This design was run with a modified .lib file in place of the original IHP SG13G2 PDK's. Gate delays, capacitances and power were changed (see the excerpt below), so these are not the results of the original IHP SG13G2. The PDK's .lef, .gds and wire RC files are unchanged.

==> config.mk <==
export PLATFORM = ihp-sg13g2
export DESIGN_NAME = ddr_ring_buffer_ctrl
export DESIGN_NICKNAME = d
export VERILOG_FILES = /design/src/rtl/ddr_rb_pkg.sv /design/src/rtl/ddr_rb_rfifo.sv /design/src/rtl/ddr_ring_buffer_ctrl.sv
export SDC_FILE = /design/constraint.sdc
export NUM_CORES = 1
export LEC_CHECK = 0
export ABC_CLOCK_PERIOD_IN_PS = 1800
export BUFFER_PORTS_ARGS = -buffer_cell sg13g2_buf_2
export CAP_MARGIN = 0
export CORE_MARGIN = 20
export CORE_UTILIZATION = 46
export CTS_BUF_LIST = sg13g2_buf_4
export CTS_CLUSTER_SIZE = 8
export DETAILED_ROUTE_END_ITERATION = 6
export LIB_FILES = /design/modified/sg13g2_stdcell_typ_1p20V_25C.lib
export PLACE_DENSITY = 0.64
export SYNTH_ARGS = -nofsm -noshare
export SYNTH_HDL_FRONTEND = slang
export SYNTH_HIERARCHICAL = 1
export SYNTH_SLANG_ARGS = --single-unit
==> constraint.sdc <==
create_clock -name phy_clk -period 1.8 [get_ports phy_clk]
set_input_delay 0 -clock phy_clk [delete_from_list [all_inputs] [get_ports phy_clk]]
set_output_delay 0 -clock phy_clk [all_outputs]
set_load 0.05 [all_outputs]
==> src/rtl/ddr_rb_pkg.sv <==
// Shared types and default sizes for the DDR ring-buffer controller.
//  state_e     : request sequencer states (init / idle / write / read)
//  Def*        : default widths used by the top and the read-return FIFO
package ddr_rb_pkg;

  localparam int unsigned DefDataW   = 64;
  localparam int unsigned DefAddrW   = 24;
  localparam int unsigned DefRfifoAw = 4;

  typedef enum logic [1:0] {
    StInit,
    StIdle,
    StWrite,
    StRead
  } state_e;

endpackage

==> src/rtl/ddr_rb_rfifo.sv <==
// Synchronous first-word-fall-through FIFO that holds DDR read-return data.
//  clk_i   : clock
//  rst_i   : synchronous active-high reset (empties the FIFO)
//  push_i  : write data_i (accepted when not full, or when full and popping)
//  data_i  : write data
//  pop_i   : consume data_o (ignored while empty)
//  data_o  : head word, valid whenever valid_o is high
//  valid_o : FIFO non-empty
//  count_o : number of stored words
//  ovf_o   : push refused because the FIFO was full
module ddr_rb_rfifo
  import ddr_rb_pkg::*;
#(
  parameter int unsigned DATA_W = DefDataW,
  parameter int unsigned AW     = DefRfifoAw
) (
  input  logic              clk_i,
  input  logic              rst_i,
  input  logic              push_i,
  input  logic [DATA_W-1:0] data_i,
  input  logic              pop_i,
  output logic [DATA_W-1:0] data_o,
  output logic              valid_o,
  output logic [AW:0]       count_o,
  output logic              ovf_o
);

  localparam int unsigned Depth = 2 ** AW;

  logic [DATA_W-1:0] mem_q [Depth];
  logic [AW-1:0]     wptr_q, wptr_d;
  logic [AW-1:0]     rptr_q, rptr_d;
  logic [AW:0]       count_q, count_d;
  logic              full;
  logic              do_push;
  logic              do_pop;

  always_comb begin
    valid_o = (count_q != '0);
    full    = count_q[AW];
    do_pop  = pop_i && valid_o;
    // A pop frees the slot this cycle, so a full FIFO still takes a push.
    do_push = push_i && (!full || do_pop);
    ovf_o   = push_i && !do_push;
    wptr_d  = do_push ? wptr_q + AW'(1) : wptr_q;
    rptr_d  = do_pop ? rptr_q + AW'(1) : rptr_q;
    count_d = count_q + (AW + 1)'(do_push) - (AW + 1)'(do_pop);
    data_o  = mem_q[rptr_q];
    count_o = count_q;
  end

  always_ff @(posedge clk_i) begin
    if (rst_i) begin
      wptr_q  <= '0;
      rptr_q  <= '0;
      count_q <= '0;
    end else begin
      wptr_q  <= wptr_d;
      rptr_q  <= rptr_d;
      count_q <= count_d;
    end
  end

  always_ff @(posedge clk_i) begin
    if (do_push) begin
      mem_q[wptr_q] <= data_i;
    end
  end

endmodule

==> src/rtl/ddr_ring_buffer_ctrl.sv <==
// Circular buffer in DDR2 in front of the ram_controller local interface (phy_clk domain).
// Event words arriving on in_* are written to DDR at wr_ptr; words are read back from rd_ptr and
// returned in order on out_*. One single-beat request is in flight on the local interface at a time;
// reads are only issued when the on-chip return FIFO has guaranteed room (credit), because
// local_rdata_valid cannot be stalled.
//  phy_clk / reset_phy_clk : sole clock, synchronous active-high reset
//  in_data/in_valid/in_ready    : input stream
//  out_data/out_valid/out_ready : output stream
//  local_*                      : DDR2 controller local interface
//  level     : committed words in the ring not yet issued for read
//  rdata_err : sticky, unexpected read data or return-FIFO overflow
module ddr_ring_buffer_ctrl
  import ddr_rb_pkg::*;
#(
  parameter int unsigned DATA_W   = DefDataW,
  parameter int unsigned ADDR_W   = DefAddrW,
  parameter int unsigned RFIFO_AW = DefRfifoAw
) (
  input  logic                phy_clk,
  input  logic                reset_phy_clk,
  input  logic [DATA_W-1:0]   in_data,
  input  logic                in_valid,
  output logic                in_ready,
  output logic [DATA_W-1:0]   out_data,
  output logic                out_valid,
  input  logic                out_ready,
  input  logic                local_init_done,
  input  logic                local_ready,
  output logic [ADDR_W-1:0]   local_address,
  output logic [DATA_W-1:0]   local_wdata,
  output logic [DATA_W/8-1:0] local_be,
  output logic                local_size,
  output logic                local_burstbegin,
  output logic                local_write_req,
  output logic                local_read_req,
  input  logic [DATA_W-1:0]   local_rdata,
  input  logic                local_rdata_valid,
  output logic [ADDR_W:0]     level,
  output logic                rdata_err
);

  state_e              state_q, state_d;
  logic                last_wr_q, last_wr_d;  // last grant was a write
  logic [ADDR_W:0]     wr_ptr_q, wr_ptr_d;
  logic [ADDR_W:0]     rd_ptr_q, rd_ptr_d;
  logic [ADDR_W-1:0]   addr_q, addr_d;
  logic [DATA_W-1:0]   wdata_q, wdata_d;
  logic [RFIFO_AW:0]   outstanding_q, outstanding_d;
  logic                err_q, err_d;

  logic [ADDR_W:0]     level_w;
  logic                ring_full;
  logic                ring_empty;
  logic [RFIFO_AW+1:0] credit_used;
  logic                rd_elig;
  logic                wr_open;
  logic                wr_grant;
  logic                rd_grant;
  logic                wr_ack;
  logic                rd_ack;
  logic                rdata_ok;
  logic                rdata_bad;
  logic [RFIFO_AW:0]   rf_count;
  logic                rf_ovf;

  ddr_rb_rfifo #(
    .DATA_W (DATA_W),
    .AW     (RFIFO_AW)
  ) u_rfifo (
    .clk_i   (phy_clk),
    .rst_i   (reset_phy_clk),
    .push_i  (rdata_ok),
    .data_i  (local_rdata),
    .pop_i   (out_ready),
    .data_o  (out_data),
    .valid_o (out_valid),
    .count_o (rf_count),
    .ovf_o   (rf_ovf)
  );

  // Eligibility and arbitration.
  always_comb begin
    level_w     = wr_ptr_q - rd_ptr_q;
    // level never exceeds 2**ADDR_W, so its top bit alone flags a full ring.
    ring_full   = level_w[ADDR_W];
    ring_empty  = (level_w == '0);
    credit_used = {1'b0, outstanding_q} + {1'b0, rf_count};
    // Credit left while outstanding + stored < 2**RFIFO_AW, i.e. both top bits clear.
    rd_elig     = !ring_empty && (credit_used[RFIFO_AW+1:RFIFO_AW] == 2'b00);
    // When both sides could go and a write was granted last, the read gets this slot.
    wr_open     = (state_q == StIdle) && !ring_full && !(rd_elig && last_wr_q);
    wr_grant    = in_valid && wr_open;
    rd_grant    = (state_q == StIdle) && rd_elig && !wr_grant;
    wr_ack      = (state_q == StWrite) && local_ready;
    rd_ack      = (state_q == StRead) && local_ready;
    rdata_ok    = local_rdata_valid && (outstanding_q != '0);
    rdata_bad   = local_rdata_valid && (outstanding_q == '0);
  end

  // Next-state logic.
  always_comb begin
    state_d       = state_q;
    last_wr_d     = last_wr_q;
    addr_d        = addr_q;
    wdata_d       = wdata_q;
    wr_ptr_d      = wr_ptr_q + (ADDR_W + 1)'(wr_ack);
    rd_ptr_d      = rd_ptr_q + (ADDR_W + 1)'(rd_ack);
    outstanding_d = outstanding_q + (RFIFO_AW + 1)'(rd_ack) - (RFIFO_AW + 1)'(rdata_ok);
    err_d         = err_q | rdata_bad | rf_ovf;

    unique case (state_q)
      StInit: begin
        if (local_init_done) state_d = StIdle;
      end
      StIdle: begin
        if (wr_grant) begin
          state_d   = StWrite;
          last_wr_d = 1'b1;
          addr_d    = wr_ptr_q[ADDR_W-1:0];
          wdata_d   = in_data;
        end else if (rd_grant) begin
          state_d   = StRead;
          last_wr_d = 1'b0;
          addr_d    = rd_ptr_q[ADDR_W-1:0];
        end
      end
      StWrite: begin
        if (local_ready) state_d = StIdle;
      end
      StRead: begin
        if (local_ready) state_d = StIdle;
      end
      default: state_d = StInit;
    endcase
  end

  always_ff @(posedge phy_clk) begin
    if (reset_phy_clk) begin
      state_q       <= StInit;
      last_wr_q     <= 1'b0;
      wr_ptr_q      <= '0;
      rd_ptr_q      <= '0;
      addr_q        <= '0;
      wdata_q       <= '0;
      outstanding_q <= '0;
      err_q         <= 1'b0;
    end else begin
      state_q       <= state_d;
      last_wr_q     <= last_wr_d;
      wr_ptr_q      <= wr_ptr_d;
      rd_ptr_q      <= rd_ptr_d;
      addr_q        <= addr_d;
      wdata_q       <= wdata_d;
      outstanding_q <= outstanding_d;
      err_q         <= err_d;
    end
  end

  // Outputs.
  always_comb begin
    in_ready         = wr_open;
    local_write_req  = (state_q == StWrite);
    local_read_req   = (state_q == StRead);
    local_burstbegin = local_write_req || local_read_req;
    local_address    = addr_q;
    local_wdata      = wdata_q;
    local_be         = '1;
    local_size       = 1'b1;
    level            = level_w;
    rdata_err        = err_q;
  end

endmodule

==> ihp-sg13g2_excerpts/config.mk <==
# From ihp-sg13g2/config.mk (excerpt)
# The design's config.mk overrides what is set with ?=.
export DONT_USE_CELLS += \
sg13g2_lgcp_1 \
sg13g2_sighold \
sg13g2_slgcp_1 \
sg13g2_dfrbp_2
export IO_PLACER_V ?= Metal2
export IO_PLACER_H ?= Metal3
export CORE_MARGIN ?= 17.5
export PLACE_DENSITY ?= 0.65
export MIN_ROUTING_LAYER    ?= Metal2
export MAX_ROUTING_LAYER    ?= Metal5
==> ihp-sg13g2_excerpts/tech.lef <==
# From ihp-sg13g2/lef/sg13g2_tech.lef (excerpt)
LAYER Metal1
  TYPE ROUTING ;
  DIRECTION HORIZONTAL ;
  PITCH 0.42 ;
  WIDTH 0.16 ;
END Metal1
LAYER Metal2
  TYPE ROUTING ;
  DIRECTION VERTICAL ;
  PITCH 0.48 ;
  WIDTH 0.20 ;
END Metal2
LAYER Metal3
  TYPE ROUTING ;
  DIRECTION HORIZONTAL ;
  PITCH 0.42 ;
  WIDTH 0.20 ;
END Metal3
LAYER Metal4
  TYPE ROUTING ;
  DIRECTION VERTICAL ;
  PITCH 0.48 ;
  WIDTH 0.20 ;
END Metal4
LAYER Metal5
  TYPE ROUTING ;
  DIRECTION HORIZONTAL ;
  PITCH 0.42 ;
  WIDTH 0.20 ;
END Metal5
# From ihp-sg13g2/lef/sg13g2_stdcell.lef (excerpt)
SITE CoreSite
  CLASS CORE ;
  SIZE 0.48 BY 3.78 ;
END CoreSite
==> ihp-sg13g2_excerpts/setRC.tcl <==
# From ihp-sg13g2/setRC.tcl (excerpt)
# kohm/um and pF/um, for estimates until the routed wires are extracted.
set_layer_rc -layer Metal2 -resistance 2.53519E-03 -capacitance 1.69121E-04
set_layer_rc -layer Metal3 -resistance 1.54329E-03 -capacitance 1.82832E-04
set_layer_rc -layer Metal4 -resistance 6.31424E-04 -capacitance 1.66454E-04
set_layer_rc -layer Metal5 -resistance 6.84051E-04 -capacitance 8.57431E-05
set_wire_rc -signal -resistance 2.07259E-03 -capacitance 1.73072E-04
set_wire_rc -clock -resistance 2.48603E-03 -capacitance 1.44812E-04
==> ihp-sg13g2_excerpts/modified/cells.lib <==
/* Modified .lib (not the original IHP SG13G2 values) */
/* An excerpt, not the whole library; the values are the modified ones that the flow read. It holds,
   for a selection of cell families, the type with the most total area after synthesis of run 1.
   Some cells of the worst setup path after layout of run 1 are included. Delay tables are given for
   some arcs of that path, cut to the rows and columns near its slews and loads. Where several
   tables fit an arc's edges, the slowest sets its delay; tables that set no delay on this path are
   left out. The other tables are samples, cut to their first index points. Everything else is left
   out. */
/* /design/modified/sg13g2_stdcell_typ_1p20V_25C.lib (modified) */
library (sg13g2_stdcell_typ_1p20V_25C) {
  delay_model : table_lookup;
  capacitive_load_unit (1,pf);
  leakage_power_unit : "1pW";
  time_unit : "1ns";
  voltage_unit : "1V";
  nom_voltage : 1.2;
  power_lut_template (POWER_7x7ds1) {
    variable_1 : input_transition_time;
    variable_2 : total_output_net_capacitance;
  }
  lu_table_template (TIMING_DELAY_7x7ds1) {
    variable_1 : input_net_transition;
    variable_2 : total_output_net_capacitance;
  }
  power_lut_template (passive_POWER_7x1ds1) {
    variable_1 : input_transition_time;
  }
  cell (sg13g2_a21o_2) {
    area : 14.5152;
    pin (X) {
      direction : "output";
      function : "((A1*A2)+B1)";
      timing () {
        related_pin : "A2";
        timing_sense : positive_unate;
        timing_type : combinational;
        when : "!B1";
        cell_rise (TIMING_DELAY_7x7ds1) {
          index_1 ("0.0186, 0.0966");
          index_2 ("0.001, 0.0468");
          values ( \
            "0.0450373, 0.083708", \
            "0.062078, 0.101048" \
          );
        }
      }
    }
    pin (A1) {
      direction : "input";
      capacitance : 0.00266683;
    }
    pin (A2) {
      direction : "input";
      capacitance : 0.00266099;
    }
    pin (B1) {
      direction : "input";
      capacitance : 0.00252865;
    }
  }
  cell (sg13g2_a22oi_1) {
    area : 10.8486;
    cell_leakage_power : 91.6509;
    pin (Y) {
      direction : "output";
      function : "!((A1*A2)+(B1*B2))";
    }
    pin (A1) {
      direction : "input";
      capacitance : 0.00285532;
    }
    pin (A2) {
      direction : "input";
      capacitance : 0.00284803;
    }
    pin (B1) {
      direction : "input";
      capacitance : 0.00279484;
    }
    pin (B2) {
      direction : "input";
      capacitance : 0.00277416;
    }
  }
  cell (sg13g2_and2_1) {
    area : 9.072;
    cell_leakage_power : 55.044;
    pin (X) {
      direction : "output";
      function : "(A*B)";
    }
    pin (A) {
      direction : "input";
      capacitance : 0.0021866;
    }
    pin (B) {
      direction : "input";
      capacitance : 0.00218106;
    }
  }
  cell (sg13g2_and3_2) {
    area : 12.7008;
    pin (X) {
      direction : "output";
      function : "(A*B*C)";
      timing () {
        related_pin : "A";
        timing_sense : positive_unate;
        timing_type : combinational;
        cell_rise (TIMING_DELAY_7x7ds1) {
          index_1 ("0.0186, 0.0966");
          index_2 ("0.001, 0.0468");
          values ( \
            "0.0918884, 0.164524", \
            "0.120283, 0.193465" \
          );
        }
      }
    }
    pin (A) {
      direction : "input";
      capacitance : 0.00219684;
    }
    pin (B) {
      direction : "input";
      capacitance : 0.00217061;
    }
    pin (C) {
      direction : "input";
      capacitance : 0.00217394;
    }
  }
  cell (sg13g2_buf_1) {
    area : 7.2576;
    cell_leakage_power : 54.0553;
    pin (X) {
      direction : "output";
      function : "A";
      internal_power () {
        related_pin : "A";
        rise_power (POWER_7x7ds1) {
          index_1 ("0.0186, 0.0966");
          index_2 ("0.001, 0.0234");
          values ( \
            "0.00525727, 0.00563447", \
            "0.00500761, 0.00531678" \
          );
        }
      }
    }
    pin (A) {
      direction : "input";
      capacitance : 0.00244446;
    }
  }
  cell (sg13g2_buf_2) {
    area : 9.072;
    pin (X) {
      direction : "output";
      function : "A";
      timing () {
        related_pin : "A";
        timing_sense : positive_unate;
        timing_type : combinational;
        cell_rise (TIMING_DELAY_7x7ds1) {
          index_1 ("0.0186, 0.0966, 0.174");
          index_2 ("0.001, 0.0468");
          values ( \
            "0.0414905, 0.0933895", \
            "0.0691962, 0.121895", \
            "0.0871224, 0.140917" \
          );
        }
      }
    }
    pin (A) {
      direction : "input";
      capacitance : 0.0028288;
    }
  }
  cell (sg13g2_dfrbpq_1) {
    area : 48.9888;
    cell_leakage_power : 301.204;
    pin (Q) {
      direction : "output";
      function : "IQ";
    }
    pin (CLK) {
      direction : "input";
      capacitance : 0.00213265;
      internal_power () {
        rise_power (passive_POWER_7x1ds1) {
          index_1 ("0.0186, 0.0966, 0.174");
          values ( \
            "0.0132562, 0.0127926, 0.0128243" \
          );
        }
      }
    }
    pin (D) {
      direction : "input";
      capacitance : 0.00109311;
    }
    pin (RESET_B) {
      direction : "input";
      capacitance : 0.00391673;
    }
    ff (IQ,IQN) {
      clear : "RESET_B'";
      clocked_on : "CLK";
      next_state : "D";
    }
  }
  cell (sg13g2_dfrbpq_2) {
    area : 50.8032;
    pin (Q) {
      direction : "output";
      function : "IQ";
      timing () {
        related_pin : "CLK";
        timing_sense : non_unate;
        timing_type : rising_edge;
        cell_rise (TIMING_DELAY_7x7ds1) {
          index_1 ("0.0186, 0.0966");
          index_2 ("0.001, 0.0468, 0.078");
          values ( \
            "0.0870891, 0.124407, 0.147058", \
            "0.106615, 0.143928, 0.166562" \
          );
        }
      }
    }
    pin (CLK) {
      direction : "input";
      capacitance : 0.00213988;
    }
    pin (D) {
      direction : "input";
      capacitance : 0.00109593;
    }
    pin (RESET_B) {
      direction : "input";
      capacitance : 0.00395065;
    }
    ff (IQ,IQN) {
      clear : "RESET_B'";
      clocked_on : "CLK";
      next_state : "D";
    }
  }
  cell (sg13g2_inv_1) {
    area : 5.4432;
    cell_leakage_power : 49.7725;
    pin (Y) {
      direction : "output";
      function : "!(A)";
      timing () {
        related_pin : "A";
        timing_sense : negative_unate;
        timing_type : combinational;
        cell_rise (TIMING_DELAY_7x7ds1) {
          index_1 ("0.0186, 0.0966, 0.174");
          index_2 ("0.001, 0.0234");
          values ( \
            "0.0158348, 0.0653706", \
            "0.0306717, 0.0980818", \
            "0.0380837, 0.123993" \
          );
        }
      }
    }
    pin (A) {
      direction : "input";
      capacitance : 0.00212191;
    }
  }
  cell (sg13g2_mux2_1) {
    area : 18.144;
    cell_leakage_power : 145.34;
    pin (X) {
      direction : "output";
      function : "(!S*A0)+(S*A1)";
      timing () {
        related_pin : "S";
        timing_sense : negative_unate;
        timing_type : combinational;
        when : "(A0 * !A1)";
        cell_fall (TIMING_DELAY_7x7ds1) {
          index_1 ("0.0966, 0.174");
          index_2 ("0.001, 0.0234, 0.039");
          values ( \
            "0.135874, 0.188018, 0.216654", \
            "0.15268, 0.204731, 0.233485" \
          );
        }
      }
      internal_power () {
        related_pin : "S";
        rise_power (POWER_7x7ds1) {
          index_1 ("0.0186, 0.0966, 0.174");
          index_2 ("0.001, 0.0234");
          values ( \
            "0.00726142, 0.0075659", \
            "0.00718834, 0.00747738", \
            "0.00716338, 0.00739578" \
          );
        }
      }
    }
    pin (A0) {
      direction : "input";
      capacitance : 0.00305861;
    }
    pin (A1) {
      direction : "input";
      capacitance : 0.00317307;
    }
    pin (S) {
      direction : "input";
      capacitance : 0.00555534;
    }
  }
  cell (sg13g2_nand2_1) {
    area : 7.2576;
    cell_leakage_power : 32.4982;
    pin (Y) {
      direction : "output";
      function : "!(A*B)";
    }
    pin (A) {
      direction : "input";
      capacitance : 0.00300137;
    }
    pin (B) {
      direction : "input";
      capacitance : 0.00309724;
    }
  }
  cell (sg13g2_nand3b_1) {
    area : 12.7008;
    pin (Y) {
      direction : "output";
      function : "!(!A_N*B*C)";
      timing () {
        related_pin : "B";
        timing_sense : negative_unate;
        timing_type : combinational;
        cell_fall (TIMING_DELAY_7x7ds1) {
          index_1 ("0.0186, 0.0966");
          index_2 ("0.001, 0.0234");
          values ( \
            "0.0432983, 0.148163", \
            "0.0623915, 0.173973" \
          );
        }
      }
    }
    pin (A_N) {
      direction : "input";
      capacitance : 0.00231146;
    }
    pin (B) {
      direction : "input";
      capacitance : 0.00309201;
    }
    pin (C) {
      direction : "input";
      capacitance : 0.00310943;
    }
  }
  cell (sg13g2_nor2_1) {
    area : 7.2576;
    cell_leakage_power : 49.7541;
    pin (Y) {
      direction : "output";
      function : "!(A+B)";
    }
    pin (A) {
      direction : "input";
      capacitance : 0.00307109;
    }
    pin (B) {
      direction : "input";
      capacitance : 0.00294825;
    }
  }
  cell (sg13g2_nor4_2) {
    area : 21.7728;
    pin (Y) {
      direction : "output";
      function : "!(A+B+C+D)";
      timing () {
        related_pin : "C";
        timing_sense : negative_unate;
        timing_type : combinational;
        cell_rise (TIMING_DELAY_7x7ds1) {
          index_1 ("0.0186, 0.0966, 0.174");
          index_2 ("0.001, 0.0468");
          values ( \
            "0.0860002, 0.344516", \
            "0.108255, 0.369071", \
            "0.123215, 0.391902" \
          );
        }
      }
    }
    pin (A) {
      direction : "input";
      capacitance : 0.00581647;
    }
    pin (B) {
      direction : "input";
      capacitance : 0.00577433;
    }
    pin (C) {
      direction : "input";
      capacitance : 0.00572878;
    }
    pin (D) {
      direction : "input";
      capacitance : 0.00558931;
    }
  }
  cell (sg13g2_o21ai_1) {
    area : 9.072;
    cell_leakage_power : 46.8568;
    pin (Y) {
      direction : "output";
      function : "!((A1+A2)*B1)";
      timing () {
        related_pin : "A1";
        timing_sense : negative_unate;
        timing_type : combinational;
        cell_rise (TIMING_DELAY_7x7ds1) {
          index_1 ("0.0186, 0.0966, 0.174");
          index_2 ("0.001, 0.0234, 0.039");
          values ( \
            "0.0561469, 0.187847, 0.278027", \
            "0.0800926, 0.215067, 0.305484", \
            "0.0956626, 0.238363, 0.329111" \
          );
        }
      }
    }
    pin (A1) {
      direction : "input";
      capacitance : 0.00256238;
    }
    pin (A2) {
      direction : "input";
      capacitance : 0.00253886;
    }
    pin (B1) {
      direction : "input";
      capacitance : 0.00243932;
    }
  }
  cell (sg13g2_or2_1) {
    area : 9.072;
    cell_leakage_power : 83.8734;
    pin (X) {
      direction : "output";
      function : "(A+B)";
    }
    pin (A) {
      direction : "input";
      capacitance : 0.00195031;
    }
    pin (B) {
      direction : "input";
      capacitance : 0.00181472;
    }
  }
  cell (sg13g2_or4_1) {
    area : 14.5152;
    pin (X) {
      direction : "output";
      function : "(A+B+C+D)";
      timing () {
        related_pin : "C";
        timing_sense : positive_unate;
        timing_type : combinational;
        cell_fall (TIMING_DELAY_7x7ds1) {
          index_1 ("0.0186, 0.0966");
          index_2 ("0.001, 0.0234, 0.039");
          values ( \
            "0.136315, 0.207359, 0.241631", \
            "0.157329, 0.228897, 0.26303" \
          );
        }
      }
    }
    pin (A) {
      direction : "input";
      capacitance : 0.0020444;
    }
    pin (B) {
      direction : "input";
      capacitance : 0.00197275;
    }
    pin (C) {
      direction : "input";
      capacitance : 0.00194687;
    }
    pin (D) {
      direction : "input";
      capacitance : 0.00188201;
    }
  }
  cell (sg13g2_tiehi) {
    area : 7.2576;
    cell_leakage_power : 29.6137;
    pin (L_HI) {
      direction : "output";
      function : "1";
    }
  }
  cell (sg13g2_xnor2_1) {
    area : 14.5152;
    cell_leakage_power : 122.703;
    pin (Y) {
      direction : "output";
      function : "!(A^B)";
    }
    pin (A) {
      direction : "input";
      capacitance : 0.004385;
    }
    pin (B) {
      direction : "input";
      capacitance : 0.00396888;
    }
  }
  cell (sg13g2_xor2_1) {
    area : 14.5152;
    pin (X) {
      direction : "output";
      function : "(A^B)";
      timing () {
        related_pin : "B";
        timing_sense : positive_unate;
        timing_type : combinational;
        when : "!A";
        cell_fall (TIMING_DELAY_7x7ds1) {
          index_1 ("0.0186, 0.0966, 0.174");
          index_2 ("0.001, 0.0234, 0.039");
          values ( \
            "0.0526269, 0.0922194, 0.115094", \
            "0.0729157, 0.113447, 0.136517", \
            "0.0867315, 0.128283, 0.151629" \
          );
        }
      }
    }
    pin (A) {
      direction : "input";
      capacitance : 0.00448131;
    }
    pin (B) {
      direction : "input";
      capacitance : 0.00400578;
    }
  }
}
Results with the modified .lib:
# ---- Word-level counts from Yosys, hierarchy flattened
# Memories as Yosys holds them, arrays and structs flattened. A register that Yosys moved wholly into a read port is not among the register bits.
# Index checks and enable logic that the tools add are counted.
dict set report classes {
  n_bitwise 2
  n_reduce_logical 33
  n_eq_ne 6
  mux 13
  n_addsub 10
}
# operator count
set ops {}
lappend ops {{$add A25 B1 Y25} 2}
lappend ops {{$mux W24} 2}
lappend ops {{$logic_not A25 Y1} 1}
lappend ops {{$sub A25 B25 Y25} 1}
lappend ops {{$logic_and A1 B1 Y1} 14}
lappend ops {{$add A5 B1 Y5} 2}
lappend ops {{$reduce_bool A5 Y1} 2}
lappend ops {{$sub A5 B1 Y5} 2}
lappend ops {{$add A4 B1 Y4 const B} 2}
lappend ops {{$mux W2} 4}
lappend ops {{$mux W4} 2}
lappend ops {{$add A5 B5 Y6} 1}
lappend ops {{$logic_not A1 Y1} 6}
lappend ops {{$pmux W2 S3} 1}
lappend ops {{$logic_not A5 Y1} 1}
lappend ops {{$eq A2 B2 Y1 const B} 2}
lappend ops {{$logic_not A2 Y1} 2}
lappend ops {{$mux W1} 4}
lappend ops {{$reduce_and A2 Y1} 2}
lappend ops {{$ne A3 B3 Y1 const B} 1}
lappend ops {{$reduce_and A3 Y1} 1}
lappend ops {{$eq A2 B1 Y1 const B} 1}
lappend ops {{$logic_or A1 B1 Y1} 2}
lappend ops {{$ne A2 B1 Y1 const B} 1}
lappend ops {{other kinds (4)} 5}
dict set report totals {
  inputBits 135
  memories 1
  ramBits 1024
  wordCells 76
  output_inout_bits 192
  ff_bits 160
}
# name depth word_bits rd rd_ports_with_merged_regs write_ports line_no
set memory_table {}
lappend memory_table {u_rfifo.mem_q 16 64 1 1 1 ddr_rb_rfifo.sv:30} ;# logic [DATA_W-1:0] mem_q [Depth];

# ---- Depth between registers and ports, before layout
# Gate-level depths: netlist of run 1.
dict set report logic_depth {
  depth_word 13
  ltp_mapped 19
  ltp_nobuf 13
}

# ---- Hierarchy
# Netlist of run 1, hierarchy kept.
# module instances cells_each area_per_inst_um2
set modules_own_cells {}
lappend modules_own_cells {ddr_rb_rfifo 1 2953 86783.3}
lappend modules_own_cells {ddr_ring_buffer_ctrl 1 1092 16384.7}

# ---- Least setup slack after synthesis of run 1
# No wires, ideal clock.
dict set report synth_timing {
  path_type {register to register}
  from {register state_q[1]}
  to {register wr_ptr_q[24]}
  n_path_buf 2
  path_stages_with_launch 16
  period_less_slack_ps 1893
  slack_ps -93
  arrival_time_ps 1831
  setup_ps 62
  cell_sequence {dfrbpq_1 buf_8 nor2b_1 nand3_1 buf_1 nor3_2 and2_1 and2_1 and3_1 nand3_1 nor2_2 nand3_1 nor2_1 nand4_1 xor2_1 nor2_1}
}
dict set report synth_via {
  elab_chain_len 3
}
# element line_no
set synth_lines {}
lappend synth_lines {{start, declared} ddr_ring_buffer_ctrl.sv:42} ;# state_e state_q, state_d;
lappend synth_lines {{start signal, assigned} ddr_ring_buffer_ctrl.sv:139} ;# state_q <= StInit;
lappend synth_lines {{start signal, assigned} ddr_ring_buffer_ctrl.sv:148} ;# state_q <= state_d;
lappend synth_lines {{$eq A2 B2 Y1} n/a}
lappend synth_lines {{via local_write_req} ddr_ring_buffer_ctrl.sv:34} ;# output logic local_write_req,
lappend synth_lines {{$logic_and A1 B1 Y1} ddr_ring_buffer_ctrl.sv:94} ;# wr_ack = (state_q == StWrite) && local_ready;
lappend synth_lines {{$add A25 B1 Y25} ddr_ring_buffer_ctrl.sv:106} ;# wr_ptr_d = wr_ptr_q + (ADDR_W + 1)'(wr_ack);
lappend synth_lines {{end signal, assigned} ddr_ring_buffer_ctrl.sv:150} ;# wr_ptr_q <= wr_ptr_d;
lappend synth_lines {{end, declared} ddr_ring_buffer_ctrl.sv:44} ;# logic [ADDR_W:0] wr_ptr_q, wr_ptr_d;
# The timed path passes the listed nets, and every way through them passes these cells.
# A chain may end at the register's enable or synchronous reset.

# ---- Worst setup path after layout of run 1
dict set report layout_timing {
  from {register wr_ptr_q[6]}
  to {output in_ready}
}
dict set report layout_via {
  elab_chain_len 7
}
# element line_no
set layout_lines {}
lappend layout_lines {{$sub A25 B25 Y25 (*)} ddr_ring_buffer_ctrl.sv:83} ;# level_w = wr_ptr_q - rd_ptr_q;
lappend layout_lines {{$logic_not A25 Y1} ddr_ring_buffer_ctrl.sv:86} ;# ring_empty = (level_w == '0);
lappend layout_lines {{$logic_not A1 Y1} ddr_ring_buffer_ctrl.sv:89} ;# rd_elig = !ring_empty && (credit_used[RFIFO_AW+1:RFIFO_AW] == 2'b00);
lappend layout_lines {{$logic_and A1 B1 Y1} ddr_ring_buffer_ctrl.sv:89}
lappend layout_lines {{$logic_and A1 B1 Y1} ddr_ring_buffer_ctrl.sv:91} ;# wr_open = (state_q == StIdle) && !ring_full && !(rd_elig && last_wr_q);
lappend layout_lines {{$logic_not A1 Y1} ddr_ring_buffer_ctrl.sv:91}
lappend layout_lines {{$logic_and A1 B1 Y1 (*)} ddr_ring_buffer_ctrl.sv:91}
lappend layout_lines {{end, declared} ddr_ring_buffer_ctrl.sv:23} ;# output logic in_ready,
# Mark *: on every way between the ends. The rest lies on a longest branch, timed or not.

# ---- Use of the excerpt's cells after synthesis of run 1
# cell count area_um2
set synth_cell_usage {}
lappend synth_cell_usage {dfrbpq_1 1188 58198.7}
lappend synth_cell_usage {mux2_1 928 16837.6}
lappend synth_cell_usage {buf_1 264 1916.0}
lappend synth_cell_usage {a22oi_1 160 1735.8}
lappend synth_cell_usage {o21ai_1 127 1152.1}
lappend synth_cell_usage {xnor2_1 68 987.0}
lappend synth_cell_usage {nand2_1 128 929.0}
lappend synth_cell_usage {nor2_1 125 907.2}
lappend synth_cell_usage {buf_2 49 444.5}
lappend synth_cell_usage {xor2_1 25 362.9}
lappend synth_cell_usage {inv_1 46 250.4}
lappend synth_cell_usage {and2_1 25 226.8}
lappend synth_cell_usage {or2_1 16 145.2}
lappend synth_cell_usage {or4_1 5 72.6}
lappend synth_cell_usage {nor4_2 3 65.3}
lappend synth_cell_usage {nand3b_1 5 63.5}
lappend synth_cell_usage {and3_2 2 25.4}
lappend synth_cell_usage {tiehi 2 14.5}
lappend synth_cell_usage {{types not in the excerpt (23)} 879 18833.5}
lappend synth_cell_usage {{all cells} 4045 103168.0}

# ---- Slew, load and delay along the final worst setup path of run 1
# With extracted wires. A load is pins plus wire; the timer also models wire resistance, so a delay can differ from the table's value at that load.
dict set report layout_path_start {
  path_type {register to output}
  launch_clk_at_ns 0.4725
}
# cell arc edges wire_delay_in_ns input_transition_ns fanout load_cap_pF arc_delay_ns t_out_ns
set layout_path_arcs {}
lappend layout_path_arcs {dfrbpq_2 {CLK to Q} {rise to rise} 0.0000 0.0303 4 0.0148 0.1012 0.5737}
lappend layout_path_arcs {nand2b_1 {A_N to Y} {rise to rise} 0.0001 0.0224 3 0.0111 0.0641 0.6379}
lappend layout_path_arcs {nor2b_2 {B_N to Y} {rise to rise} 0.0000 0.0440 2 0.0091 0.1080 0.7459}
lappend layout_path_arcs {nand3b_1 {B to Y} {rise to fall} 0.0000 0.0538 2 0.0069 0.0804 0.8264}
lappend layout_path_arcs {o21ai_1 {A1 to Y} {fall to rise} 0.0000 0.0643 1 0.0046 0.0913 0.9177}
lappend layout_path_arcs {buf_2 {A to X} {rise to rise} 0.0001 0.0693 5 0.0243 0.0859 1.0036}
lappend layout_path_arcs {buf_1 {A to X} {rise to rise} 0.0005 0.0445 1 0.0040 0.0515 1.0557}
lappend layout_path_arcs {a21oi_1 {A2 to Y} {rise to fall} 0.0000 0.0199 2 0.0076 0.0360 1.0918}
lappend layout_path_arcs {o21ai_1 {A2 to Y} {fall to rise} 0.0001 0.0357 1 0.0101 0.1090 1.2008}
lappend layout_path_arcs {mux2_1 {S to X} {rise to fall} 0.0001 0.1105 1 0.0049 0.1479 1.3489}
lappend layout_path_arcs {xor2_1 {B to X} {fall to fall} 0.0000 0.0316 2 0.0099 0.0717 1.4206}
lappend layout_path_arcs {or4_1 {C to X} {fall to fall} 0.0001 0.0496 1 0.0105 0.1748 1.5955}
lappend layout_path_arcs {nor4_2 {C to Y} {fall to rise} 0.0002 0.0529 1 0.0067 0.1283 1.7239}
lappend layout_path_arcs {buf_2 {A to X} {rise to rise} 0.0001 0.1115 2 0.0181 0.0922 1.8162}
lappend layout_path_arcs {a21o_2 {A2 to X} {rise to rise} 0.0005 0.0366 2 0.0102 0.0567 1.8734}
lappend layout_path_arcs {and3_2 {A to X} {rise to rise} 0.0002 0.0193 1 0.0111 0.1081 1.9817}
lappend layout_path_arcs {buf_8 {A to X} {rise to rise} 0.0001 0.0405 1 0.0568 0.0648 2.0466}
dict set report layout_path_end {
  arrival_time_ns 2.0479
  t_required_ns 1.8000
  slack_ns -0.2479
}

Results with the modified .lib:
==> results of run 1 <==
[power by group through the flow]
stage / logic [mW] / clock network, mW / registers, mW
2_1_floorplan: 8.03 / 0 / 50.3
3_3_place_gp: 11.2 / 0 / 50.5
3_5_place_dp: 11.3 / 0 / 50.5
4_1_cts: 11.8 / 10.9 / 50.1
5_1_grt: 12.8 / 12.0 / 50.3
6_report: 11.9 / 10.8 / 50.1
[stage by stage]
step	power, mW	setup WS, ns	cells
global placement	61.7	-0.00865	5747
detailed placement	61.8	-0.124	5748
CTS	72.7	-0.242	6409
global route	75.1	-0.439	6456
floorplan	58.4	0.0324	5240
finish	72.7	-0.248	6456
[cells in the final DEF, fill, tap and decap left out, types with 10 or more instances in the layout]
| cell | Yosys | final |
|---|---|---|
| buf_4 | 52 | 282 |
| or3_1 | 11 | 11 |
| dfrbpq_2 | 0 | 11 |
| nand3_1 | 94 | 94 |
| nor3_1 | 21 | 19 |
| nand4_1 | 10 | 10 |
| and2_1 | 25 | 25 |
| dlygate4sd3_1 | 0 | 291 |
| a221oi_1 | 41 | 41 |
| tiehi | 2 | 1197 |
| xnor2_1 | 68 | 68 |
| nor2_2 | 9 | 13 |
| inv_1 | 46 | 120 |
| a22oi_1 | 160 | 160 |
| nor2b_1 | 29 | 23 |
| a21oi_1 | 93 | 93 |
| mux2_2 | 101 | 101 |
| buf_2 | 49 | 452 |
| o21ai_1 | 127 | 127 |
| mux4_1 | 256 | 256 |
| buf_8 | 76 | 53 |
| or2_1 | 16 | 16 |
| nand2b_1 | 28 | 28 |
| nand2_1 | 128 | 127 |
| xor2_1 | 25 | 25 |
| mux2_1 | 928 | 928 |
| nor2_1 | 125 | 121 |
| buf_1 | 264 | 473 |
| inv_2 | 3 | 43 |
| dfrbpq_1 | 1188 | 1177 |
[state kept, by name (all words and copies together) (netlist names), named ones only]
register,cells
u_rfifo/rptr_q,4
local_wdata,64
u_rfifo/count_o,5
last_wr_q,1
state_q,2
wr_ptr_q,25
outstanding_q,5
rdata_err,1
u_rfifo/wptr_q,4
u_rfifo/mem_q,1024
local_address,24
rd_ptr_q,25
[cell type report]
type                       count  area (um^2)  share of cell area
timing repair buffer        1310        14100               0.113
clock inverter               119          749             0.00600
sequential                  1188        58200               0.466
clock buffer                 241         3500              0.0280
multi-input combinational   2352        39300               0.315
inverter                      49          278             0.00222
tie                         1197         8690              0.0696
[cell families after synthesis]
kind of cell	count (synthesis)	share of synthesized area
simple gates	542	0.0461
mux	1285	0.277
xor+xnor	93	0.0131
other cells	2	0.000141
compound gates	432	0.0433
buf+inv	503	0.0559
flops	1188	0.564
[worst max-delay path, cell delays in order (launching register included)]
cell      delay [ns]
dfrbpq_2        0.10
nand2b_1        0.06
nor2b_2         0.11
nand3b_1        0.08
o21ai_1         0.09
buf_2           0.09
buf_1           0.05
a21oi_1         0.04
o21ai_1         0.11
mux2_1          0.15
xor2_1          0.07
or4_1           0.17
nor4_2          0.13
buf_2           0.09
a21o_2          0.06
and3_2          0.11
buf_8           0.06
[worst paths after layout]
| path | startpoint | end | slack (ns) | cells after the start |
|---|---|---|---|---|
| setup / recovery | wr_ptr_q[6] | in_ready | -0.25 | 16 |
| hold reg to reg | local_address[11] | local_address[11] | 0.16 | 2 |
| setup reg to reg | wr_ptr_q[6] | local_wdata[56] | -0.08 | 20 |
| hold / removal | local_rdata[6] | u_rfifo/mem_q[15][6] | 0.07 | 4 |
[timing repair]
action                                  in CTS  in global routing
pin swaps                                   20                 51
setup buffers                               29                 33
hold endpoints to repair                  1180                 77
endpoints found under the setup margin      96                145
resized for setup                           37                 41
hold buffers                               273                 18
cloned                                       0                  0
[routing by layer]
metal / up-vias / GRT usage / part of all wire
Metal5: - / 0 / 0.00014
Metal4: 6 / 0.00214 / 0.019
Metal3: 550 / 0.160 / 0.44
Metal2: 17219 / 0.242 / 0.54
Metal1: 19441 / - / -
==> flow_metrics.py, run 1 <==
metrics = {
    "sta": {
        "fmax_mhz": 488,
        "drv_fanout": 1,
        "setup_tns_ns": -3.13,
        "relSlewSlack": 0.865,
        "hold_viol_final": 0,
        "finalSetupViolations": 87,
        "clock_skew_ns": 0.0196,
        "setup_slack_ns": -0.248,
        "hold-worst-slack_ns": 0.0682,
        "rsz0062_at_grt": "yes",
        "fin_crit_sh": 1.14,
        "slew_viol_final": 0,
        "tightestPinTransition_ns": 0.339,
        "min_period_ns": 2.05,
    },
    "finish": {
        "diodes": 0,
        "fin_util": 0.563,
        "fillCellCount": 11253,
        "drive_above_1_share": 0.154,
        "layout.nets": 6470,
        "areaGrowthSynthToFinish_pct": 21.0,
        "design_area_um2": 125000,
    },
    "clocking": {
        "clkTransAtPathRegs_ns": 0.04,
        "cts_buffers": 237,
        "clk_latency_ns": 0.48,
        "cts_root_buf": "buf_4",
        "cts_tree": "done",
        "cts_sinks": 1188,
        "cts_buffer_depth": 4,
        "htreeDepth": 5,
    },
    "route": {
        "ant_nets": 0,
        "dr_total_vias": 37216,
        "route.detailed.drc": 0,
        "metal2_length_um": 112000,
        "dr_wl_metal3_um": 91500,
        "dr.first_iter.drc_count": 1742,
        "wl_um": 207000,
        "first_pass_iters": 4,
        "wl_per_cell_um": 32.1,
        "dr_wl_metal4_um": 4010,
        "detail_route.vias_per_cell": 5.76,
    },
    "pwr": {
        "worst_ir_drop_vdd_mv": 20.9,
        "intPower_mw": 59.2,
        "p_switching_mw": 13.5,
        "p_per_area_nw_per_um2": 582,
        "comb_power_share": 0.163,
        "clkPwrFrac": 0.148,
        "seq_power_share": 0.689,
        "p_leak_nw": 3560,
        "swShare": 0.186,
    },
    "synth": {
        "yosysMostFrequentCell": "dfrbpq_1",
        "synth_flop_cell": "dfrbpq_1",
        "syn_area_um2": 103000,
        "ys_types": 41,
        "syn_inst": 4045,
        "synthTopCellsByCount": "1,188 x dfrbpq_1, 928 x mux2_1, 264 x buf_1, 256 x mux4_1, 160 x a22oi_1",
        "synth_top_area_share": 0.564,
        "ys_ff_latch": 1188,
        "synthTopCellsByArea": "dfrbpq_1 56%, mux2_1 16%, mux4_1 9.5%",
        "yosys.area.top_type": "dfrbpq_1",
        "ys_seq_area_frac": 0.564,
        "synth.avg_cell_area_um2": 25.5,
        "yosysWarnings": 4,
    },
    "die": {
        "io_pins": 327,
        "die_area_um2": 264000,
        "fp-row-count": 124,
        "coreArea_um2": 222000,
        "die_h_um": 514,
        "well_tap_count": 0,
        "die_w_um": 514,
        "initial_utilization": 0.465,
    },
    "status": {
        "violations": "max-fanout violations, negative setup slack",
        "status": "complete, but fails checks",
    },
    "global_routing": {
        "overflow": 0,
        "antenna_found_initial": 2,
        "first_global_vias": 40541,
        "grt_pass1_wl_um": 309000,
        "gr-usage-all-layers": 0.0992,
        "grt_max_degree": 17,
    },
    "placed_design": {
        "numPortBuffers": 317,
        "placed_area_um2": 115000,
        "hpwlAfterDp_um": 149000,
        "routabilityCongestion": 0.513,
    },
    "worst_hold_path": {
        "min_path_type": "in -> reg",
    },
    "critical_path": {
        "criticalPathCategory": "reg -> out",
        "start_kind": "register",
        "cp_max_fo": 5,
        "arrival_ns": 2.05,
        "end_kind": "output pin",
        "crit_required_ns": 1.80,
    },
    "flow_run": {
        "maxCapViolCount": 0,
    },
}
Power figures use the tool's default switching activity.
==> run 2: changes to the inputs <==
--- a/config.mk
+++ b/config.mk
@@ -10,7 +10,6 @@
 export CAP_MARGIN = 0
 export CORE_MARGIN = 20
 export CORE_UTILIZATION = 46
-export CTS_BUF_LIST = sg13g2_buf_4
 export CTS_CLUSTER_SIZE = 8
 export DETAILED_ROUTE_END_ITERATION = 6
 export LIB_FILES = /design/modified/sg13g2_stdcell_typ_1p20V_25C.lib
Results with the modified .lib:
==> flow_metrics.py, run 2 (synthesized netlist as in run 1, its figures left out) <==
metrics = {
    "clocking": {
        "clk_latency_ns": 0.31,
        "clkTransAtPathRegs_ns": 0.02,
        "cts_buffer_depth": 4,
        "cts_tree": "done",
        "cts_sinks": 1188,
        "htreeDepth": 5,
        "cts_root_buf": "buf_16",
        "cts_buffers": 198,
    },
    "critical_path": {
        "criticalPathCategory": "reg -> reg",
        "start_kind": "register",
        "arrival_ns": 2.19,
        "crit_required_ns": 2.04,
        "crit_chain": "buf_1, nand2b_1, a21oi_1, a221oi_1, buf_2, buf_2, buf_8, o21ai_1, a21o_2, buf_4, a22oi_1, nand3b_1, xnor2_1, or2_1, nor4_2, buf_2, a21o_2, buf_1, buf_4, buf_8, nand3_1, a21oi_1",
        "end_kind": "register",
        "slowest_delay_ns": 0.13,
        "critPathSlowestCell": "xnor2_1",
        "cp_max_fo": 8,
        "cpMostUsedCell": "buf_2",
    },
    "pwr": {
        "p_leak_nw": 3540,
        "worst_ir_drop_vdd_mv": 43.7,
        "p_per_area_nw_per_um2": 665,
        "total_power_mw": 85.3,
    },
    "sta": {
        "fin_crit_sh": 1.08,
        "hold-worst-slack_ns": 0.102,
        "slew_viol_final": 0,
        "clock_skew_ns": 0.0111,
        "min_period_ns": 1.95,
        "fmax_mhz": 514,
        "finalSetupViolations": 90,
        "relSlewSlack": 0.771,
        "tightestPinTransition_ns": 0.574,
        "rsz0062_at_grt": "yes",
        "drv_fanout": 1,
        "setup_slack_ns": -0.147,
        "hold_viol_final": 0,
        "setup_tns_ns": -7.38,
    },
    "status": {
        "status": "complete, but fails checks",
        "violations": "max-fanout violations, negative setup slack",
    },
    "route": {
        "wl_per_cell_um": 33.0,
        "first_pass_iters": 5,
        "detail_route.vias_per_cell": 5.88,
        "ant_nets": 0,
        "wl_um": 204000,
        "dr.first_iter.drc_count": 1609,
        "route.detailed.drc": 0,
        "dr_total_vias": 36444,
    },
    "finish": {
        "design_area_um2": 128000,
        "areaGrowthSynthToFinish_pct": 24.4,
        "drive_above_1_share": 0.143,
        "final_cells": 6200,
        "largest_reg_flops": 1024,
        "final_common_cell": "tiehi",
        "layout_common_cells": "1,197 x tiehi, 1,184 x dfrbpq_1, 928 x mux2_1",
        "diodes": 0,
        "fin_util": 0.579,
        "largest-register": "u_rfifo/mem_q",
        "layout.nets": 6325,
    },
    "die": {
        "coreArea_um2": 222000,
        "initial_utilization": 0.465,
        "io_pins": 327,
        "well_tap_count": 0,
        "die_h_um": 514,
        "die_area_um2": 264000,
        "fp-row-count": 124,
        "die_w_um": 514,
    },
    "flow_run": {
        "maxCapViolCount": 0,
    },
    "worst_hold_path": {
        "min_path_type": "in -> reg",
    },
    "placed_design": {
        "numPortBuffers": 317,
        "hpwlAfterDp_um": 149000,
        "post-place-ws_ns": -0.124,
        "placed_area_um2": 115000,
        "placed_cells": 5748,
        "routabilityCongestion": 0.513,
    },
    "global_routing": {
        "gr-usage-all-layers": 0.0981,
        "first_global_vias": 39932,
        "grt_pass1_wl_um": 305000,
        "antenna_found_initial": 2,
        "overflow": 0,
        "grt_max_degree": 17,
    },
}
[run 2: cell count changes in the layout (fill, tap and decap cells not counted), moves of 4 or more]
| cell | delta |
|---|---|
| buf_2 | -11 |
| inv_2 | -40 |
| buf_8 | -7 |
| dlygate4sd3_1 | -87 |
| buf_4 | -242 |
| buf_16 | +209 |
| inv_4 | -4 |
| dfrbpq_1 | +7 |
| dfrbpq_2 | -7 |
| inv_1 | -74 |
[run 2: worst max-delay path: cells and delay by family, from the launching register on]
kind | cells | cell delay [ns]
simple gates | 5 | 0.52
flops | 1 | 0.10
buf+inv | 9 | 0.71
compound gates | 7 | 0.40
xor+xnor | 1 | 0.13
[run 2: path summary, 6_finish.rpt]
kind                                        start                    to  slack (ns)  cells after the start
worst min-delay path              local_rdata[16]  u_rfifo/mem_q[0][16]        0.10                      3
worst min register to register  local_address[11]     local_address[11]        0.16                      2
worst max register to register        rd_ptr_q[2]       local_wdata[61]       -0.15                     22
worst max-delay path                  rd_ptr_q[2]       local_wdata[61]       -0.15                     22
[run 2: final cells by class]
class,instances,area (um^2)
clock buffer,210,9500
fill,10780,93500
inverter,49,272
multi-input combinational,2352,39300
sequential,1188,58200
tie,1197,8690
timing repair buffer,1204,12400
[run 2: power breakdown]
group | switching [mW] | total [mW] | internal, mW
sequential | 1.28 | 50.3 | 49.0
combinational | 6.26 | 11.7 | 5.41
clock | 7.82 | 23.4 | 15.6
total | 15.4 | 85.3 | 70.0
[run 2: layer usage]
metal	wire, um	track usage
Metal2	110000	0.238
Metal3	90400	0.159
Metal4	4260	0.00317
Metal5	1	0
[run 2: repair_timing]
item / 4_1_cts / 5_1_grt
endpoints found under the hold margin: 941 / 0
pin swaps: 27 / 15
hold buffers: 204 / 0
endpoints found under the setup margin: 89 / 109
setup buffers: 34 / 6
resized for setup: 20 / 11
==> run 3: changes to the inputs <==
--- a/config.mk
+++ b/config.mk
@@ -8,12 +8,14 @@
 export ABC_CLOCK_PERIOD_IN_PS = 1800
 export BUFFER_PORTS_ARGS = -buffer_cell sg13g2_buf_2
 export CAP_MARGIN = 0
+export CELL_PAD_IN_SITES_DETAIL_PLACEMENT = 1
+export CELL_PAD_IN_SITES_GLOBAL_PLACEMENT = 1
 export CORE_MARGIN = 20
 export CORE_UTILIZATION = 46
 export CTS_CLUSTER_SIZE = 8
 export DETAILED_ROUTE_END_ITERATION = 6
 export LIB_FILES = /design/modified/sg13g2_stdcell_typ_1p20V_25C.lib
-export PLACE_DENSITY = 0.64
+export PLACE_DENSITY_LB_ADDON = 0.1
 export SYNTH_ARGS = -nofsm -noshare
 export SYNTH_HDL_FRONTEND = slang
 export SYNTH_HIERARCHICAL = 1
Results with the modified .lib:
==> flow_metrics.py, run 3 (synthesized netlist as in run 1, its figures left out) <==
metrics = {
    "status": {
        "status": "complete, but fails checks",
        "violations": "max-fanout violations, negative setup slack",
    },
    "die": {
        "fp-row-count": 124,
        "well_tap_count": 0,
        "die_w_um": 514,
        "coreArea_um2": 222000,
        "die_area_um2": 264000,
        "initial_utilization": 0.465,
        "io_pins": 327,
        "die_h_um": 514,
    },
    "clocking": {
        "cts_tree": "done",
        "cts_buffers": 198,
        "cts_buffer_depth": 4,
        "clkTransAtPathRegs_ns": 0.02,
        "htreeDepth": 5,
        "clk_latency_ns": 0.31,
        "cts_root_buf": "buf_16",
        "cts_sinks": 1188,
    },
    "critical_path": {
        "end_kind": "register",
        "r2r_slack_ns": -0.17,
        "arrival_ns": 2.22,
        "criticalPathCategory": "reg -> reg",
        "timing.rr.start": "wr_ptr_q[1]",
        "start_kind": "register",
        "rr_endpoint": "local_wdata[54]",
        "cp_max_fo": 8,
        "crit_required_ns": 2.04,
        "startpoint": "wr_ptr_q[1]",
        "reg2regPathDepth": 22,
        "critPathCapture": "local_wdata[54]",
    },
    "worst_hold_path": {
        "min_from": "in_data[38]",
        "min_path_type": "in -> reg",
    },
    "global_routing": {
        "grt_pass1_wl_um": 325000,
        "gr-usage-all-layers": 0.105,
        "grt_max_degree": 17,
        "overflow": 0,
        "antenna_found_initial": 0,
        "first_global_vias": 40887,
    },
    "finish": {
        "largest_reg_flops": 1024,
        "largest-register": "u_rfifo/mem_q",
        "layout.nets": 6388,
        "layout_common_cells": "1,197 x tiehi, 1,177 x dfrbpq_1, 928 x mux2_1",
        "design_area_um2": 129000,
        "fillCellCount": 12577,
        "drive_above_1_share": 0.147,
        "final_cells": 6263,
        "areaGrowthSynthToFinish_pct": 25.2,
        "fin_util": 0.582,
        "diodes": 0,
        "final_common_cell": "tiehi",
    },
    "sta": {
        "finalSetupViolations": 93,
        "fmax_mhz": 506,
        "setup_tns_ns": -9.73,
        "relSlewSlack": 0.743,
        "setup_slack_ns": -0.175,
        "drv_fanout": 1,
        "clock_skew_ns": 0.0149,
        "tightestPinTransition_ns": 0.644,
        "hold_viol_final": 0,
        "min_period_ns": 1.97,
        "slew_viol_final": 0,
        "rsz0062_at_grt": "yes",
        "fin_crit_sh": 1.10,
        "hold-worst-slack_ns": 0.0965,
    },
    "route": {
        "detail_route.vias_per_cell": 5.87,
        "first_pass_iters": 5,
        "dr_total_vias": 36770,
        "dr.first_iter.drc_count": 1462,
        "ant_nets": 0,
        "wl_um": 221000,
        "wl_per_cell_um": 35.2,
        "route.detailed.drc": 0,
    },
    "placed_design": {
        "hpwlAfterDp_um": 160000,
        "post-place-ws_ns": -0.0741,
        "routabilityCongestion": 0.534,
        "placed_area_um2": 115000,
        "numPortBuffers": 317,
        "placed_cells": 5783,
    },
    "pwr": {
        "p_leak_nw": 3240,
        "total_power_mw": 85.8,
        "comb_power_share": 0.139,
        "worst_ir_drop_vdd_mv": 19.3,
        "p_per_area_nw_per_um2": 664,
        "p_switching_mw": 15.7,
        "seq_power_share": 0.587,
        "swShare": 0.183,
        "intPower_mw": 70.1,
        "clkPwrFrac": 0.274,
    },
    "flow_run": {
        "maxCapViolCount": 0,
    },
}
## run 3: worst max-delay path, cell delays in order, from the launching register on
cell      delay, ns
dfrbpq_1       0.10
nor2b_2        0.10
nand2b_1       0.06
a221oi_1       0.06
buf_1          0.06
o21ai_1        0.07
buf_2          0.08
buf_1          0.05
nand3_1        0.10
buf_1          0.07
a21o_1         0.05
and3_2         0.07
or2_1          0.08
or4_1          0.16
nor4_2         0.16
buf_2          0.09
buf_1          0.05
buf_2          0.06
a21oi_1        0.08
buf_4          0.09
buf_2          0.08
o21ai_1        0.14
a21oi_1        0.05
## run 3: cell type report
| class | count | area [um^2] | share of cell area |
|---|---|---|---|
| flip-flops and latches | 1188 | 58200 | 0.451 |
| multi-input cells | 2352 | 39300 | 0.304 |
| repair buffers | 1267 | 13200 | 0.102 |
| clock buffers | 210 | 9500 | 0.0736 |
| tie cells | 1197 | 8690 | 0.0672 |
| inverters | 49 | 272 | 0.00211 |
## run 3: how the worst min path moves through the flow
stage	to	slack [ns]	depth (start not counted)
2_1_floorplan	state_q[1]	0.04	1
3_3_place_gp	local_wdata[52]	0.11	3
3_5_place_dp	local_wdata[41]	0.11	3
4_1_cts	local_wdata[38]	0.0004	4
5_1_grt	u_rfifo/mem_q[5][46]	0.004	3
6_report	local_wdata[38]	0.1	4
## run 3: power by group through the flow
stage	Sequential, mW	Clock (mW)	Combinational [mW]
after floorplan	50.3	0	8.03
final	50.3	23.5	12.0
after detailed placement	50.6	0	11.4
after CTS	50.3	23.7	11.8
after global placement	50.5	0	11.3
after global routing	50.6	24.7	12.9
## run 3: routing by layer
layer   routed length (um)  part of all wire  GRT usage
Metal2              119000              0.54      0.253
Metal5                  17          0.000077          0
Metal3               99600              0.45      0.174
Metal4                2200            0.0099   0.000563
## run 3: repair_timing
item                       4_1_cts  5_1_grt
setup endpoints to repair       89      141
pin swaps                       22       48
hold endpoints to repair       930       11
setup buffers                   40       44
hold buffers                   189        8
gates resized for setup         26       49
